==> src/rtl/mill_modif_deframer.sv <==
// Modified-Miller frame assembler: turns X/Y/Z symbols into LSB-first bytes with
// odd-parity check, reporting short/partial/standard frames, timeouts and overflow.
module mill_modif_deframer #(
    parameter int TIMEOUT_CLKS = 96,
    parameter int MAX_BYTES    = 64
) (
    input  logic       clk,
    input  logic       in_PoR,
    input  logic [1:0] in_sym,
    input  logic       in_sym_stb,
    output logic [7:0] out_byte,
    output logic [3:0] out_nbits,
    output logic       out_par_err,
    output logic       out_byte_stb,
    output logic       out_eof_stb,
    output logic [6:0] out_len,
    output logic       out_err_stb,
    output logic [1:0] out_err_code,
    output logic       out_busy
);

    // Handshake: in_sym is consumed on every clock in_sym_stb is high (no back-pressure);
    // each out_*_stb is a single-cycle pulse and its data fields hold until the next pulse.

    localparam logic [1:0] SYM_X   = 2'b10;
    localparam logic [1:0] SYM_Y   = 2'b00;
    localparam logic [1:0] SYM_Z   = 2'b01;
    localparam logic [1:0] SYM_ILL = 2'b11;

    localparam logic [1:0] ERR_ILLEGAL  = 2'd1;
    localparam logic [1:0] ERR_TIMEOUT  = 2'd2;
    localparam logic [1:0] ERR_OVERFLOW = 2'd3;

    localparam int              WDW     = $clog2(TIMEOUT_CLKS + 1);
    localparam logic [WDW-1:0]  WD_LIM  = WDW'(TIMEOUT_CLKS - 1);
    localparam logic [6:0]      MAX_LEN = 7'(MAX_BYTES);

    typedef enum logic {
        IDLE = 1'b0,
        DATA = 1'b1
    } state_t;

    state_t         state, state_n;
    logic           pend_valid, pend_valid_n;
    logic           pend_bit, pend_bit_n;
    logic [3:0]     cnt, cnt_n;
    logic [7:0]     shreg, shreg_n;
    logic [6:0]     len, len_n;
    logic [WDW-1:0] wdog, wdog_n;

    logic [7:0]     byte_n;
    logic [3:0]     nbits_n;
    logic           par_err_n;
    logic           byte_stb_n;
    logic           eof_stb_n;
    logic [6:0]     len_out_n;
    logic           err_stb_n;
    logic [1:0]     err_code_n;

    always_ff @(posedge clk) begin
        if (!in_PoR) begin
            state        <= IDLE;
            pend_valid   <= 1'b0;
            pend_bit     <= 1'b0;
            cnt          <= '0;
            shreg        <= '0;
            len          <= '0;
            wdog         <= '0;
            out_byte     <= '0;
            out_nbits    <= '0;
            out_par_err  <= 1'b0;
            out_byte_stb <= 1'b0;
            out_eof_stb  <= 1'b0;
            out_len      <= '0;
            out_err_stb  <= 1'b0;
            out_err_code <= '0;
        end else begin
            state        <= state_n;
            pend_valid   <= pend_valid_n;
            pend_bit     <= pend_bit_n;
            cnt          <= cnt_n;
            shreg        <= shreg_n;
            len          <= len_n;
            wdog         <= wdog_n;
            out_byte     <= byte_n;
            out_nbits    <= nbits_n;
            out_par_err  <= par_err_n;
            out_byte_stb <= byte_stb_n;
            out_eof_stb  <= eof_stb_n;
            out_len      <= len_out_n;
            out_err_stb  <= err_stb_n;
            out_err_code <= err_code_n;
        end
    end

    assign out_busy = (state == DATA);

    always_comb begin
        state_n      = state;
        pend_valid_n = pend_valid;
        pend_bit_n   = pend_bit;
        cnt_n        = cnt;
        shreg_n      = shreg;
        len_n        = len;
        wdog_n       = wdog;
        byte_n       = out_byte;
        nbits_n      = out_nbits;
        par_err_n    = out_par_err;
        byte_stb_n   = 1'b0;
        eof_stb_n    = 1'b0;
        len_out_n    = out_len;
        err_stb_n    = 1'b0;
        err_code_n   = out_err_code;

        case (state)
            IDLE: begin
                wdog_n = '0;
                if (in_sym_stb && in_sym == SYM_Z) begin
                    state_n      = DATA;
                    pend_valid_n = 1'b0;
                    pend_bit_n   = 1'b0;
                    cnt_n        = '0;
                    shreg_n      = '0;
                    len_n        = '0;
                end
            end
            DATA: begin
                if (in_sym_stb) begin
                    wdog_n = '0;
                    // A pending 1 means the previous symbol was X, so Z is illegal there.
                    if (in_sym == SYM_ILL || (in_sym == SYM_Z && pend_valid && pend_bit)) begin
                        err_stb_n  = 1'b1;
                        err_code_n = ERR_ILLEGAL;
                        state_n    = IDLE;
                    end else if (in_sym == SYM_Y && !(pend_valid && pend_bit)) begin
                        eof_stb_n = 1'b1;
                        len_out_n = len;
                        state_n   = IDLE;
                        if (cnt != 4'd0) begin
                            byte_stb_n = 1'b1;
                            byte_n     = shreg;
                            nbits_n    = cnt;
                            par_err_n  = 1'b0;
                            len_out_n  = len + 7'd1;
                        end
                    end else begin
                        pend_valid_n = 1'b1;
                        pend_bit_n   = (in_sym == SYM_X);
                        if (pend_valid) begin
                            if (cnt == 4'd8) begin
                                // Committed bit is the parity bit.
                                if (len == MAX_LEN) begin
                                    err_stb_n  = 1'b1;
                                    err_code_n = ERR_OVERFLOW;
                                    state_n    = IDLE;
                                end else begin
                                    byte_stb_n = 1'b1;
                                    byte_n     = shreg;
                                    nbits_n    = 4'd8;
                                    par_err_n  = ~^{pend_bit, shreg};
                                    len_n      = len + 7'd1;
                                    cnt_n      = '0;
                                    shreg_n    = '0;
                                end
                            end else begin
                                shreg_n[cnt[2:0]] = pend_bit;
                                cnt_n             = cnt + 4'd1;
                            end
                        end
                    end
                end else if (wdog == WD_LIM) begin
                    err_stb_n  = 1'b1;
                    err_code_n = ERR_TIMEOUT;
                    state_n    = IDLE;
                end else begin
                    wdog_n = wdog + 1'b1;
                end
            end
            default: state_n = IDLE;
        endcase
    end

endmodule

==> config.mk <==
export PLATFORM = ihp-sg13g2
export DESIGN_NAME = mill_modif_deframer
export DESIGN_NICKNAME = d
export VERILOG_FILES = /design/src/rtl/mill_modif_deframer.sv
export SDC_FILE = /design/constraint.sdc
export NUM_CORES = 1
export LEC_CHECK = 0
export BUFFER_PORTS_ARGS = -buffer_cell sg13g2_buf_2
export CAP_MARGIN = 25
export CORE_UTILIZATION = 60
export DETAILED_ROUTE_END_ITERATION = 12
export MAX_ROUTING_LAYER = Metal4
export PLACE_DENSITY_LB_ADDON = 0.08
export SETUP_SLACK_MARGIN = 0.5
export SKIP_CTS_REPAIR_TIMING = 1
export SYNTH_ARGS = -nofsm -noshare
export SYNTH_HDL_FRONTEND = slang
export SYNTH_SLANG_ARGS = --single-unit
==> constraint.sdc <==
create_clock -name clk -period 1.53 [get_ports clk]
set_input_delay 0.0765 -clock clk [delete_from_list [all_inputs] [get_ports clk]]
set_output_delay 0.0765 -clock clk [all_outputs]
set_load 0.005 [all_outputs]
==> results_dict.tcl, run 1 <==
set metrics [dict create \
    synth-seq-cells 54 \
    slew-limit-headroom_pct 91.5 \
    tightest_slew_ns 0.214 \
    clk_latency_ns 0.24 \
    synth_ff_type "dfrbpq_1" \
    r2r_slack_ns 0.29 \
    finalCritPeriodShare_pct 81.0 \
    fillCellCount 380 \
    firstDrtPassIters 7 \
    fp.dieH_um 133 \
    rsz0062_at_grt "yes" \
    drt_iter0_markers 242 \
    clockBufferDepth 2 \
    drv_fanout 0 \
    clk_pin_slew_ns 0.05 \
    finalClockSkew_ns 0.0108 \
    yosys.area.top_type "dfrbpq_1" \
    fmax_mhz 807 \
    grt_util_all_layers_pct 11.4 \
    via_per_inst 5.90 \
    ys.warnings.count 1 \
    start_util_pct 62.6 \
    arrival_ns 1.36 \
    min_period_ns 1.24 \
    dp_hpwl_mm 7.78 \
    postSynthCellCount 383 \
    yosysTopAreaCellShare_pct 45.7 \
    tns_ns 0 \
    drv_cap 0 \
    gp_congestion 0.591 \
    vias 3213 \
    cp_max_fo 5 \
    ctsRootBufferMaster "buf_4" \
    synth.area.top_cells "dfrbpq_1 46%, a21oi_1 6.9%, o21ai_1 6.1%" \
    cts_tree "built" \
    run_status "finished clean" \
    peakVddDrop_mv 2.75 \
    p_leak_nw 156 \
    area_growth_pct 29.3 \
    power.combinational.fraction_pct 4.9 \
    avgRoutedWirePerCell_um 21.4 \
    cts_made_buffers 9 \
    seq_area_frac_synth_pct 45.7 \
    setup_slack_ns 0.290 \
    yosysMostFrequentCell "dfrbpq_1" \
    crit_type "flop to flop" \
    tapCellCount 0 \
    cp-start-kind "flop" \
    row_count 25 \
    synth_area_um2 5790 \
    cts_sinks 54 \
    io_buffers 30 \
    avgSynthCellArea_um2 15.1 \
    crit_required_ns 1.65 \
    power_per_cell_area_nw_per_um2 348 \
    synth_cell_types 35 \
    worstSetupEndpointType "flop" \
    postRouteAntennaNets 0 \
    grt_max_degree 9 \
    drive_above_1_share_pct 23.1 \
    pre_cts_ws_ns 0.209 \
    cts_htree_levels 3 \
    setup_viol 0 \
    p_int_mw 2.21 \
    drv_slew 0 \
    power.share.clock_pct 21.8 \
    grt_pass1_wl_mm 16.9 \
    p_seq_share_pct 73.4 \
    final_nets 545 \
    hold_violations 0 \
    die_width_um 133 \
    drc 0 \
    dieArea_um2 17800 \
    grt_overflow_total 0 \
    grt_pass1_vias 2886 \
    synth_common_cells "54 x dfrbpq_1, 44 x a21oi_1, 39 x o21ai_1, 35 x nor2_1, 30 x nand2_1" \
    antennaDiodeCount 0 \
    p_sw_uw 396 \
    hold_class "primary input to flop" \
    routed_wirelength_mm 11.6 \
    antenna_found_initial 0 \
    ios 31 \
    sw_frac_of_total_pct 15.2 \
    core_area_um2 9250 \
]
## layout make-up
cell class / instances / area (um^2) / area share [%]
tie cells: 54 / 392 / 5.23
multi-input cells: 288 / 2900 / 38.7
repair buffers: 122 / 1290 / 17.2
flip-flops and latches: 54 / 2670 / 35.6
inverters: 11 / 61.7 / 0.823
clock buffers: 14 / 167 / 2.23
clock inverters: 2 / 10.9 / 0.145
## placed cells by master (no fill, tap or decap), types with 12 or more instances in the layout
cell type / n
a21oi_1: 35
and2_1: 14
buf_1: 64
buf_2: 43
buf_4: 14
buf_8: 13
dfrbpq_1: 40
dfrbpq_2: 14
inv_1: 12
nand2_1: 26
nand3_1: 26
nor2_1: 29
o21ai_1: 39
tiehi: 54
xnor2_1: 13
## cell families after synthesis
kind of cell	Yosys count	share of synthesized area (%)
AOI/OAI and AO/OA	100	16.8
and+or+nand+nor	169	25.8
xor gates and xnor gates	19	4.76
buffers and inverters	40	6.83
DFF	54	45.7
other	1	0.125
## critical path, stage by stage (launching register included)
cell	delay (ns)
dfrbpq_2	0.21
nor3_2	0.13
nand3_1	0.13
buf_2	0.13
and4_2	0.13
buf_2	0.09
buf_8	0.08
o21ai_1	0.14
a21oi_1	0.09
## sequential cells by signal, summed over array words and instances, names as in the netlist
register      flops
wdog              7
shreg             8
out_byte          8
out_nbits         4
pend_bit          1
out_eof_stb       1
len               7
out_par_err       1
cnt               4
out_err_code      2
out_len           7
out_byte_stb      1
out_err_stb       1
out_busy          1
pend_valid        1
## routing by layer
layer | up-vias | wire (um) | global-route usage (%)
Metal2 | 1454 | 6080 | 20.6
Metal5 | - | 0 | -
Metal1 | 1629 | - | -
Metal4 | 0 | 672 | 0
Metal3 | 130 | 4890 | 13.0
## path summary, 6_finish.rpt
| check | startpoint | end | depth (start not counted) |
|---|---|---|---|
| min | in_PoR | out_err_stb | 3 |
| max | len[3] | out_byte[7] | 8 |
| max reg2reg | len[3] | out_byte[7] | 8 |
| min reg2reg | out_nbits[0] | out_nbits[0] | 2 |
## per-stage QoR
step	hold slack [ns]	cells	total power [mW]	area (um^2)	util [%]
floorplan	0.203	436	2.01	6240	-
global placement	0.287	475	2.03	6450	69.7
detailed placement	0.293	475	2.03	6450	69.7
CTS	0.0884	491	2.59	6630	71.6
global route	0.0853	545	2.69	7490	81.0
finish	0.101	545	2.61	7490	81.0
## power by group through the flow
stage	clock network (mW)	logic [mW]	registers (mW)
2_1_floorplan	0	0.0707	1.94
3_3_place_gp	0	0.0947	1.94
3_5_place_dp	0	0.0951	1.94
4_1_cts	0.584	0.0955	1.91
5_1_grt	0.639	0.139	1.91
6_report	0.568	0.127	1.91
Power figures use the tool's default switching activity.
==> inputs of run 2 (changes only) <==
Settings changed: CORE_UTILIZATION 60 to 54.
Clock period 1.53 ns to 1.1 ns, I/O delays scaled along.
==> results_dict.tcl, run 2 (same netlist as run 1, synthesis figures left out) <==
set metrics [dict create \
    rr_endpoint "out_nbits[1]" \
    cts_tree "built" \
    ios 31 \
    place_inst 522 \
    tightest_slew_ns 0.193 \
    grt_max_degree 9 \
    crit_required_ns 1.22 \
    drv_slew 0 \
    area_growth_pct 34.0 \
    tns_ns -0.0778 \
    arrival_ns 1.25 \
    drc 0 \
    fp.dieH_um 139 \
    run_status "finished, violations left" \
    tapCellCount 0 \
    cts_htree_levels 3 \
    final_nets 580 \
    cts_sinks 54 \
    postRouteAntennaNets 0 \
    avgRoutedWirePerCell_um 20.8 \
    drv_cap 0 \
    grt_util_all_layers_pct 11.2 \
    cts_made_buffers 9 \
    clk_pin_slew_ns 0.06 \
    fmax_mhz 884 \
    crit_type "flop to flop" \
    ctsRootBufferMaster "buf_4" \
    timing.rr.start "len[4]" \
    grt_overflow_total 0 \
    slew-limit-headroom_pct 92.3 \
    core_area_um2 10500 \
    p_leak_nw 218 \
    row_count 27 \
    layout_commonest_cell "buf_1" \
    drive_above_1_share_pct 24.7 \
    stdcell_count 578 \
    hold_violations 0 \
    fillCellCount 498 \
    drt_iter0_markers 330 \
    finalCritPeriodShare_pct 103 \
    start_util_pct 55.0 \
    via_per_inst 5.58 \
    drv_fanout 0 \
    grt_pass1_vias 3046 \
    dieArea_um2 19200 \
    grt_pass1_wl_mm 17.8 \
    die_width_um 139 \
    clockBufferDepth 2 \
    cp-start-kind "flop" \
    worstSetupEndpointType "flop" \
    io_buffers 30 \
    top_regs "out_byte: 8 flops, shreg: 8 flops" \
    routed_wirelength_mm 12.0 \
    setup_slack_ns -0.0309 \
    hold_class "primary input to flop" \
    dp_hpwl_mm 8.56 \
    gp_congestion 0.606 \
    crit_start "len[4]" \
    p_total_mw 3.63 \
    whs_ns 0.0597 \
    firstDrtPassIters 4 \
    antennaDiodeCount 0 \
    power_per_cell_area_nw_per_um2 468 \
    min_period_ns 1.13 \
    clk_latency_ns 0.24 \
    r2r_slack_ns -0.03 \
    antenna_found_initial 0 \
    peakVddDrop_mv 4.10 \
    finalClockSkew_ns 0.00881 \
    violations "setup timing" \
    setup_viol 8 \
    crit_end "out_nbits[1]" \
    cp_max_fo 7 \
    rsz0062_at_grt "yes" \
    layout_common_cells "92 x buf_1, 54 x tiehi, 51 x buf_2" \
    vias 3228 \
    r2r_cells 8 \
]
-- run 2: cell types whose count changed in the layout (fill, tap and decap cells not counted), sizes merged --
cell,delta
buf,+33
-- run 2: how the worst min path moves through the flow --
stage	cells past startpoint	to	slack, ns	start
after global routing	3	out_byte_stb	0.05	in_PoR
after CTS	3	out_err_stb	0.06	in_PoR
after detailed placement	1	out_eof_stb	0.28	out_eof_stb
after floorplan	2	out_err_stb	0.16	in_PoR
after global placement	1	out_err_stb	0.28	out_err_stb
final	3	out_byte_stb	0.06	in_PoR
-- run 2: where the power goes --
group / internal, mW / switching (mW)
clock: 0.338 / 0.442
combinational: 0.0714 / 0.121
sequential: 2.66 / 0.00467
total: 3.07 / 0.568
-- run 2: stage by stage --
| stage | setup WS, ns | utilization (%) | instance area, um^2 |
|---|---|---|---|
| final | -0.0309 | 73.7 | 7760 |
| after global routing | -0.0948 | 73.7 | 7760 |
| after CTS | -0.0927 | 66.6 | 7010 |
| after detailed placement | -0.0697 | 65.0 | 6850 |
| after global placement | -0.0366 | 65.0 | 6850 |
| after floorplan | -0.00684 | - | 6320 |
-- run 2: cell type report --
class                           instances  area [um^2]  share of cell area (%)
Multi-Input combinational cell        288         2940                    37.8
Sequential cell                        54         2690                    34.6
Timing Repair Buffer                  157         1530                    19.7
Tie cell                               54          392                    5.05
Clock buffer                           12          152                    1.96
Inverter                               11         59.9                   0.771
Clock inverter                          2         10.9                   0.140
-- run 2: per-layer routing --
layer	share of wire (%)	routed length (um)	GRT usage [%]	vias up
Metal5	0	0	-	-
Metal4	4.7	568	0	0
Metal3	42	5000	12.4	99
Metal2	54	6440	20.9	1432
Metal1	-	-	-	1697
-- run 2: worst max-delay path, cell delays in order, from the launching register on --
cell	delay [ns]
dfrbpq_2	0.20
nor3_2	0.12
nand3_1	0.11
buf_4	0.10
nand4_1	0.05
buf_4	0.12
buf_2	0.10
nand3_1	0.11
a21oi_1	0.09
==> inputs of run 3 (changes only) <==
Settings changed: BUFFER_PORTS_ARGS -buffer_cell sg13g2_buf_2 to -buffer_cell sg13g2_buf_4, MAX_ROUTING_LAYER Metal4 to default.
==> results_dict.tcl, run 3 (same netlist as run 1, synthesis figures left out) <==
set metrics [dict create \
    run_status "finished, violations left" \
    violations "setup timing" \
    crit_type "flop to flop" \
    grt_overflow_total 0 \
    power_per_cell_area_nw_per_um2 447 \
    drc 0 \
    r2r_slack_ns -0.07 \
    fmax_mhz 852 \
    tightest_slew_ns 0.195 \
    timing.rr.start "cnt[3]" \
    worstSetupEndpointType "flop" \
    peakVddDrop_mv 5.32 \
    crit_end "len[5]" \
    drt_iter0_markers 279 \
    setup_slack_ns -0.0740 \
    top_regs "out_byte: 8 flops, shreg: 8 flops" \
    tns_ns -1.41 \
    grt_pass1_vias 3029 \
    crit_buf_inv 1 \
    core_area_um2 10500 \
    layout_common_cells "89 x buf_1, 54 x tiehi, 40 x buf_8" \
    cts_tree "built" \
    crit_slowest_cell "and4_2" \
    grt_util_all_layers_pct 7.76 \
    firstDrtPassIters 4 \
    p_leak_nw 207 \
    drive_above_1_share_pct 28.8 \
    antenna_found_initial 0 \
    arrival_ns 1.27 \
    rsz0062_at_grt "yes" \
    cp-start-kind "flop" \
    drv_fanout 0 \
    rr_endpoint "len[5]" \
    cts_htree_levels 3 \
    grt_max_degree 9 \
    antennaDiodeCount 0 \
    avgRoutedWirePerCell_um 21.2 \
    drv_cap 0 \
    dp_hpwl_mm 8.35 \
    r2r_cells 6 \
    routed_wirelength_mm 12.4 \
    metal2Wirelength_mm 6.65 \
    start_util_pct 55.0 \
    drv_slew 0 \
    crit_required_ns 1.20 \
    crit_start "cnt[3]" \
    tapCellCount 0 \
    grt_pass1_wl_mm 17.4 \
    clk_latency_ns 0.25 \
    ctsRootBufferMaster "buf_4" \
    ios 31 \
    vias 3289 \
    wl_metal4_um 825 \
    hold_class "primary input to flop" \
    cts_made_buffers 9 \
    finalClockSkew_ns 0.0116 \
    place_area_um2 6940 \
    dieArea_um2 19200 \
    finalCritPeriodShare_pct 107 \
    io_buffers 30 \
    cp_max_fo 6 \
    pre_cts_ws_ns -0.132 \
    critical-path-top-delay-family "simple AND/OR/NAND/NOR gates" \
    postRouteAntennaNets 0 \
    p_total_mw 3.69 \
    slew-limit-headroom_pct 92.2 \
    die_width_um 139 \
    whs_ns 0.00689 \
    final_area_um2 8260 \
    via_per_inst 5.63 \
    cp.depth 6 \
    path_cells "nor2b_2 > and3_2 > and4_2 > buf_1 > nand2_1 > a221oi_1" \
    cts_sinks 54 \
    area_growth_pct 42.6 \
    min_period_ns 1.17 \
    route.metal3.wl_mm 4.89 \
    setup_viol 35 \
    clockBufferDepth 2 \
    gp_congestion 0.481 \
    max_stage_delay_ns 0.27 \
    fp.dieH_um 139 \
    layout_commonest_cell "buf_1" \
    row_count 27 \
    clk_pin_slew_ns 0.06 \
    final_nets 584 \
    hold_violations 0 \
]
-- run 3: tightest hold or removal path, stage by stage --
cell and delay, ns:
buf_4 0.08, o21ai_1 0.04, a21oi_1 0.03
-- run 3: final cells by class --
class	count	area (um^2)
clock inverters	2	10.9
tie cells	54	392
clock buffers	14	167
multi-input cells	288	2950
flip-flops and latches	54	2710
fillers	447	2270
repair buffers	161	1970
inverters	11	59.9
-- run 3: through the flow --
stage	utilization (%)	instances
finish	78.4	584
global route	78.4	584
floorplan	-	436
CTS	67.6	526
global placement	65.9	510
detailed placement	65.9	510
-- run 3: power by group --
part / switching, mW / internal [mW] / total [mW]
sequential: 0.00564 / 2.66 / 2.66
clock: 0.465 / 0.359 / 0.825
combinational: 0.120 / 0.0808 / 0.201
total: 0.591 / 3.10 / 3.69
-- run 3: worst min-delay path by stage --
| stage | start | to | slack [ns] | depth (start not counted) |
|---|---|---|---|---|
| finish | in_PoR | shreg[4] | 0.007 | 3 |
| global route | in_PoR | out_err_stb | -0.003 | 3 |
| CTS | in_PoR | shreg[4] | -0.002 | 3 |
| detailed placement | in_PoR | shreg[4] | 0.26 | 3 |
| global placement | in_PoR | shreg[4] | 0.26 | 3 |
| floorplan | in_PoR | out_err_stb | 0.16 | 2 |
-- run 3: routing by layer --
metal,global-route usage [%],up-vias,share of wire [%]
Metal1,-,1706,-
Metal2,19.9,1447,54
Metal3,12.0,136,40
Metal4,0.194,0,6.7
Metal5,0,-,0
